==> src/rtl/fetch_pc_ctrl.sv <==
// Fetch-stage PC sequencer: owns the fetch PC, drives the instruction-memory handshake,
// applies EX/WB redirects and buffers one fetched instruction toward decode.
module fetch_pc_ctrl #(
    parameter logic [31:0] RESET_PC = 32'h1c000000
) (
    input  logic        clk,
    input  logic        rstn,
    input  logic        exc_valid,
    input  logic [31:0] exc_target,
    input  logic        br_valid,
    input  logic [31:0] br_target,
    output logic        inst_req,
    output logic [31:0] inst_addr,
    input  logic        inst_gnt,
    input  logic        inst_rvalid,
    input  logic [31:0] inst_rdata,
    output logic        if_valid,
    output logic [31:0] if_pc,
    output logic [31:0] if_inst,
    input  logic        id_ready,
    output logic [31:0] pc
);

    localparam int unsigned XLEN = 32;

    typedef enum logic [2:0] {
        S_IDLE,
        S_REQ,
        S_WAIT,
        S_DISCARD,
        S_HOLD
    } state_e;

    state_e            state_q, state_d;
    logic [XLEN-1:0]   pc_q, pc_d;
    logic              inst_req_q, inst_req_d;
    logic              if_valid_q, if_valid_d;
    logic [XLEN-1:0]   if_pc_q, if_pc_d;
    logic [XLEN-1:0]   if_inst_q, if_inst_d;

    logic              redir;
    logic [XLEN-1:0]   redir_target;
    logic [XLEN-1:0]   pc_next_seq;

    // Exception/ertn outranks branch; targets are forced word-aligned.
    assign redir        = exc_valid | br_valid;
    assign redir_target = {(exc_valid ? exc_target[XLEN-1:2] : br_target[XLEN-1:2]), 2'b00};
    assign pc_next_seq  = pc_q + XLEN'(4);

    always_comb begin
        state_d   = state_q;
        pc_d      = pc_q;
        if_pc_d   = if_pc_q;
        if_inst_d = if_inst_q;

        unique case (state_q)
            S_IDLE: begin
                state_d = S_REQ;
                if (redir) pc_d = redir_target;
            end
            S_REQ: begin
                if (redir) pc_d = redir_target;
                if (inst_gnt) state_d = redir ? S_DISCARD : S_WAIT;
            end
            S_WAIT: begin
                if (redir) pc_d = redir_target;
                if (inst_rvalid) begin
                    if (redir) begin
                        state_d = S_REQ;
                    end else begin
                        if_inst_d = inst_rdata;
                        if_pc_d   = pc_q;
                        state_d   = S_HOLD;
                    end
                end else if (redir) begin
                    state_d = S_DISCARD;
                end
            end
            S_DISCARD: begin
                // The stale response must drain before a new request may issue.
                if (redir) pc_d = redir_target;
                if (inst_rvalid) state_d = S_REQ;
            end
            S_HOLD: begin
                if (redir) begin
                    pc_d    = redir_target;
                    state_d = S_REQ;
                end else if (id_ready) begin
                    pc_d    = pc_next_seq;
                    state_d = S_REQ;
                end
            end
            default: state_d = S_IDLE;
        endcase

        inst_req_d = (state_d == S_REQ);
        if_valid_d = (state_d == S_HOLD);
    end

    always_ff @(posedge clk) begin
        if (!rstn) begin
            state_q    <= S_IDLE;
            pc_q       <= RESET_PC;
            inst_req_q <= 1'b0;
            if_valid_q <= 1'b0;
            if_pc_q    <= '0;
            if_inst_q  <= '0;
        end else begin
            state_q    <= state_d;
            pc_q       <= pc_d;
            inst_req_q <= inst_req_d;
            if_valid_q <= if_valid_d;
            if_pc_q    <= if_pc_d;
            if_inst_q  <= if_inst_d;
        end
    end

    assign inst_req  = inst_req_q;
    assign inst_addr = pc_q;
    assign pc        = pc_q;
    assign if_valid  = if_valid_q;
    assign if_pc     = if_pc_q;
    assign if_inst   = if_inst_q;

endmodule

==> config.mk <==
export PLATFORM = asap7
export DESIGN_NAME = fetch_pc_ctrl
export DESIGN_NICKNAME = d
export VERILOG_FILES = /design/src/rtl/fetch_pc_ctrl.sv
export SDC_FILE = /design/constraint.sdc
export NUM_CORES = 1
export LEC_CHECK = 0
export BUFFER_PORTS_ARGS = -buffer_cell BUFx3_ASAP7_75t_R
export CAP_MARGIN = 10
export CORE_ASPECT_RATIO = 0.8
export CORE_UTILIZATION = 51
export CORNER = TC
export CTS_BUF_LIST = BUFx16f_ASAP7_75t_R
export CTS_CLUSTER_DIAMETER = 25
export CTS_CLUSTER_SIZE = 10
export DETAILED_ROUTE_END_ITERATION = 8
export GPL_TIMING_DRIVEN = 0
export PLACE_DENSITY = 0.91
export SLEW_MARGIN = 25
export SYNTH_ARGS = -nofsm -noshare
export SYNTH_HDL_FRONTEND = slang
export SYNTH_SLANG_ARGS = --single-unit
==> constraint.sdc <==
# times in ps, capacitances in fF
create_clock -name clk -period 330 [get_ports clk]
set_input_delay 49.5 -clock clk [delete_from_list [all_inputs] [get_ports clk]]
set_output_delay 49.5 -clock clk [all_outputs]
set_load 5 [all_outputs]
==> results of run 1 <==
## routing by layer
metal	track usage, %	share of wire, %	vias up
M1	-	-	2721
M4	6.671	20	121
M7	0	0	-
M2	30.66	35	3565
M3	22.26	41	672
M6	0	0.045	0
M5	2.951	4.4	2
## state kept, by name, summed over array words and instances, names as in the netlist
name,cells
inst_addr,30
if_inst,32
if_pc,30
state_q,3
inst_req,1
## critical path, cell delays in order, from the launching register on
cell	delay (ps)
DFFHQNx1	65
OR5x1	51
BUFx6f	26
OR3x2	45
OR3x1	41
OR5x1	48
OA211x2	38
## power by group through the flow
stage / Clock, mW / Sequential [mW] / Combinational, mW
finish: 0.360 / 0.373 / 0.180
global route: 0.372 / 0.373 / 0.187
CTS: 0.359 / 0.373 / 0.179
detailed placement: 0 / 0.383 / 0.179
global placement: 0 / 0.382 / 0.178
floorplan: 0 / 0.381 / 0.113
## repair_timing
item	4_1_cts	5_1_grt
setup buffers	0	2
hold endpoints to repair	0	0
hold buffers	0	0
resized for setup	0	1
setup endpoints to repair	0	1
## cells in the final DEF (no fill, tap or decap), types with 5 or more instances in the layout
master,n
AND3x1,7
NAND2x1,50
AOI21x1,12
NOR2x1,10
OA21x2,24
OR5x1,10
AO32x1,5
DFFHQNx1,96
AND2x2,37
INVx1,105
AND4x1,6
OR2x2,38
OA211x2,72
BUFx2,79
OAI21x1,11
BUFx3,225
OR4x1,15
AO21x1,54
TIELOx1,6
OR3x1,19
BUFx16f,9
## area by class of cell
cell class / count / area share (%)
repair buffers: 222 / 18.53
clock buffers: 9 / 2.755
clock inverters: 7 / 1.294
well taps: 80 / 2.226
flip-flops and latches: 96 / 26.71
multi-input cells: 392 / 37.95
tie cells: 6 / 0.2504
inverters: 105 / 4.396
plain buffers: 83 / 5.885
## cell families after synthesis
logic type | share of synthesized area, %
simple gates | 22.97
buf+inv | 13.69
other cells | 0.05567
xor+xnor | 0.2041
compound gates | 27.44
flops | 35.63
## worst paths after layout
check | from | end | slack (ps)
max | inst_addr[3] | inst_addr[28] | 7
min | id_ready | state_q[0] | 40
max reg2reg | inst_addr[3] | inst_addr[28] | 7
min reg2reg | inst_addr[20] | inst_addr[20] | 72
## through the flow
step                total power, mW  hold WS (ps)
floorplan                    0.4932         64.47
global placement             0.5599         69.54
detailed placement           0.5616         70.47
CTS                          0.9122         39.06
global route                 0.9324         41.59
finish                       0.9132         40.17
==> impl_metrics.tcl, run 1 <==
set metrics [dict create \
    final_cell_area_um2 104.8 \
    status "finished clean" \
    fmax_ghz 3.095 \
    r2r_cells 6 \
    cp-end-kind "register" \
    die_h_um 13.10 \
    hold_viol 0 \
    wl_m2_um 766 \
    grt_pass1_wl_um 3292 \
    vdd_drop_max_mv 5.207 \
    placed_area_um2 100.4 \
    die-width_um 15.88 \
    grt_usage_pct 12.66 \
    cts.path.max_buffers 2 \
    synth_commonest_cells "104 x INVx1, 96 x DFFHQNx1, 80 x BUFx2" \
    dr_wl_m3_um 908 \
    multi_input_area_um2 39.77 \
    fin_skew_ps 4.512 \
    place_congestion 0.6201 \
    setup_ws_ps 6.867 \
    drt-initial-drc-count 202 \
    clk_pin_slew_worst_paths_ps 13 \
    rsz0062_at_grt "false" \
    switching_share_pct 28.73 \
    ys_warn_count 1 \
    comb_power_share_pct 19.8 \
    synth_area_leaders "DFFHQNx1 36%, OA211x2 11%, BUFx2 7.4%" \
    critPathKind "reg -> reg" \
    pwr-share-seq_pct 40.9 \
    fillCellCount 796 \
    worst_slew_pin_slew_ps 78.21 \
    cp-start-kind "register" \
    route.vias.total 7081 \
    synth_top_cell_by_area "DFFHQNx1" \
    drive_gt1_share_pct 54.24 \
    cts_buffers 9 \
    power.density_nw_per_um2 8713 \
    setup-tns-final_ps 0 \
    p_switching_mw 0.2623 \
    synth.most_common_cell "INVx1" \
    cts.sinks 96 \
    area_growth_pct 33.38 \
    synth_top_area_share_pct 35.63 \
    routed_wl_um 2207 \
    finalCritPeriodShare_pct 97.92 \
    place.port_buffers 220 \
    start_util_pct 52.63 \
    grt_pass1_vias 6299 \
    yosysUniqueCellTypes 33 \
    htreeDepth 3 \
    slew_viol_final 0 \
    layout.nets 1018 \
    drc 0 \
    synthArstFlopShare_pct 0 \
    hold_path_class "in -> reg" \
    io_pins 233 \
    cts_root_buf "BUFx16f" \
    synth_seq_area_share_pct 35.63 \
    maxCapViolCount 0 \
    seq_area_um2 27.99 \
    arrival_ps 366 \
    ant_nets 0 \
    power_leakage_nw 111.0 \
    wl_per_cell_um 2.207 \
    hold_path_depth 4 \
    fin_util_pct 70.20 \
    wl_m4_um 432 \
    firstDrtPassIters 4 \
    clock_latency_ps 50 \
    syn_inst 677 \
    finalSetupViolCount 0 \
    intPower_mw 0.6507 \
    avgViaCountPerCell 7.081 \
    pre_cts_ws_ps 0.2179 \
    rows 40 \
    period_needed_ps 323.1 \
    critPathMaxFanout 10 \
    synth_ff_type "DFFHQNx1" \
    placedCellCount 982 \
    coreArea_um2 149.3 \
    crit_required_ps 373 \
    dp_hpwl_um 1748 \
    final_cells 1000 \
    die-area_um2 208.0 \
    relSlewSlack_pct 75.56 \
    cts_tree "done" \
    synth_area_um2 78.57 \
    grt_max_degree 19 \
    overflow 0 \
    diodes 0 \
    power.share.clock_pct 39.4 \
    syn_avg_cell_area_um2 0.1161 \
    synth-seq-cells 96 \
]
(Power assumes the default switching activity.)
==> run 2, diff against run 1 <==
- PLACE_DENSITY: 0.91 -> unset
- PLACE_DENSITY_LB_ADDON: unset -> 0.08
==> impl_metrics.tcl, run 2 (same netlist as run 1, synthesis figures left out) <==
set metrics [dict create \
    status "finished clean" \
    holdBufCountCts 0 \
    setup_ws_ps 6.107 \
    die-area_um2 208.0 \
    vdd_drop_max_mv 4.892 \
    overflow 0 \
    critPathCapture "inst_addr[29]" \
    drc 0 \
    r2r_end "inst_addr[29]" \
    placedCellCount 982 \
    critPathKind "reg -> reg" \
    layout_common_cells "222 x BUFx3, 104 x INVx1, 96 x DFFHQNx1, 80 x BUFx2, 72 x OA211x2" \
    hold_path_class "in -> reg" \
    firstDrtPassIters 4 \
    r2r_start "inst_addr[5]" \
    cts-resized-gates 0 \
    clock_latency_ps 49 \
    rows 40 \
    crit_family "simple AND/OR/NAND/NOR gates" \
    slew_viol_final 0 \
    rsz0062_at_grt "false" \
    dr_wl_m3_um 908 \
    wl_m4_um 380 \
    grt_usage_pct 12.78 \
    worstSetupStartpoint "inst_addr[5]" \
    power.density_nw_per_um2 8928 \
    critPathMaxFanout 10 \
    crit_path_top_delay_cell "DFFHQNx1" \
    ant_nets 0 \
    maxCapViolCount 0 \
    power_leakage_nw 111.2 \
    cts.path.max_buffers 2 \
    r2r_setup_slack_ps 6 \
    route.vias.total 7123 \
    cp.depth 7 \
    layout.nets 1016 \
    cp-end-kind "register" \
    finalSetupViolCount 0 \
    start_util_pct 52.63 \
    grt_max_degree 17 \
    dp_hpwl_um 1773 \
    cts_buffers 9 \
    fin_hold_ws_ps 41.58 \
    drt-initial-drc-count 195 \
    crit_required_ps 365 \
    avgViaCountPerCell 7.144 \
    fmax_ghz 3.087 \
    coreArea_um2 149.3 \
    place_congestion 0.6096 \
    wl_per_cell_um 2.213 \
    path_cells "OR5x1, BUFx6f, OR3x2, BUFx2, OR4x1, AOI211x1, OA21x2" \
    diodes 0 \
    grt_pass1_wl_um 3348 \
    cts_root_buf "BUFx16f" \
    setup-tns-final_ps 0 \
    area_growth_pct 32.96 \
    cts_setup_buffers 0 \
    placed_area_um2 100.4 \
    grt_pass1_vias 6712 \
    finalCritPeriodShare_pct 98.15 \
    period_needed_ps 323.9 \
    place.port_buffers 220 \
    drive_gt1_share_pct 54.20 \
    die-width_um 15.88 \
    cp-start-kind "register" \
    worst_slew_pin_slew_ps 71.17 \
    wl_m2_um 779 \
    die_h_um 13.10 \
    cts.sinks 96 \
    r2r_cells 7 \
    htreeDepth 3 \
    cts_tree "done" \
    critPathBufInv 2 \
    clk_pin_slew_worst_paths_ps 12 \
    final_cells 997 \
    final_common_cell "BUFx3" \
    final_cell_area_um2 104.5 \
    io_pins 233 \
    relSlewSlack_pct 77.76 \
    hold_viol 0 \
    routed_wl_um 2206 \
    max_stage_delay_ps 63 \
    fin_skew_ps 3.821 \
    pre_cts_ws_ps -0.6145 \
    arrival_ps 359 \
    largest_reg_flops 32 \
]
run 2: report_power, final:
group,total [mW],switching [mW],internal [mW]
Sequential,0.374,0.0134,0.361
Clock,0.380,0.145,0.235
Combinational,0.179,0.0910,0.0878
run 2: cell type report:
| class | instances | area, um^2 |
|---|---|---|
| timing repair buffer | 220 | 19.25 |
| buffer | 83 | 6.153 |
| sequential | 96 | 27.99 |
| multi-input combinational | 392 | 39.77 |
| inverter | 105 | 4.607 |
| clock buffer | 11 | 3.528 |
| tap | 80 | 2.333 |
| clock inverter | 4 | 0.5686 |
| fill | 808 | 44.83 |
| tie | 6 | 0.2624 |
run 2: stage by stage:
stage | total power [mW] | utilization [%]
after floorplan | 0.4932 | -
after global placement | 0.5598 | 67.23
after detailed placement | 0.5618 | 67.23
after CTS | 0.9346 | 69.97
after global routing | 0.9530 | 69.97
final | 0.9327 | 69.97
run 2: worst min-delay path by stage:
stage                        startpoint  cells after the start            end  slack (ps)
after CTS                      id_ready                      4     state_q[0]          40
after global routing           id_ready                      4     state_q[0]          40
after global placement    inst_addr[20]                      1  inst_addr[20]          68
after detailed placement  inst_addr[20]                      1  inst_addr[20]          70
final                          id_ready                      4     state_q[0]          42
after floorplan           inst_addr[20]                      1  inst_addr[20]          64
run 2: worst min-delay path: stages:
cell and delay, ps:
BUFx3 14, NOR2x1 11, NAND2x1 8, AND3x1 18
run 2: metal layers:
layer / share of wire [%] / track usage, % / vias to the layer above
M7: 0 / 0 / -
M6: 0 / 0 / 4
M5: 6.2 / 4.478 / 4
M4: 17 / 6.095 / 146
M3: 41 / 22.75 / 655
M2: 35 / 29.90 / 3598
M1: - / - / 2716
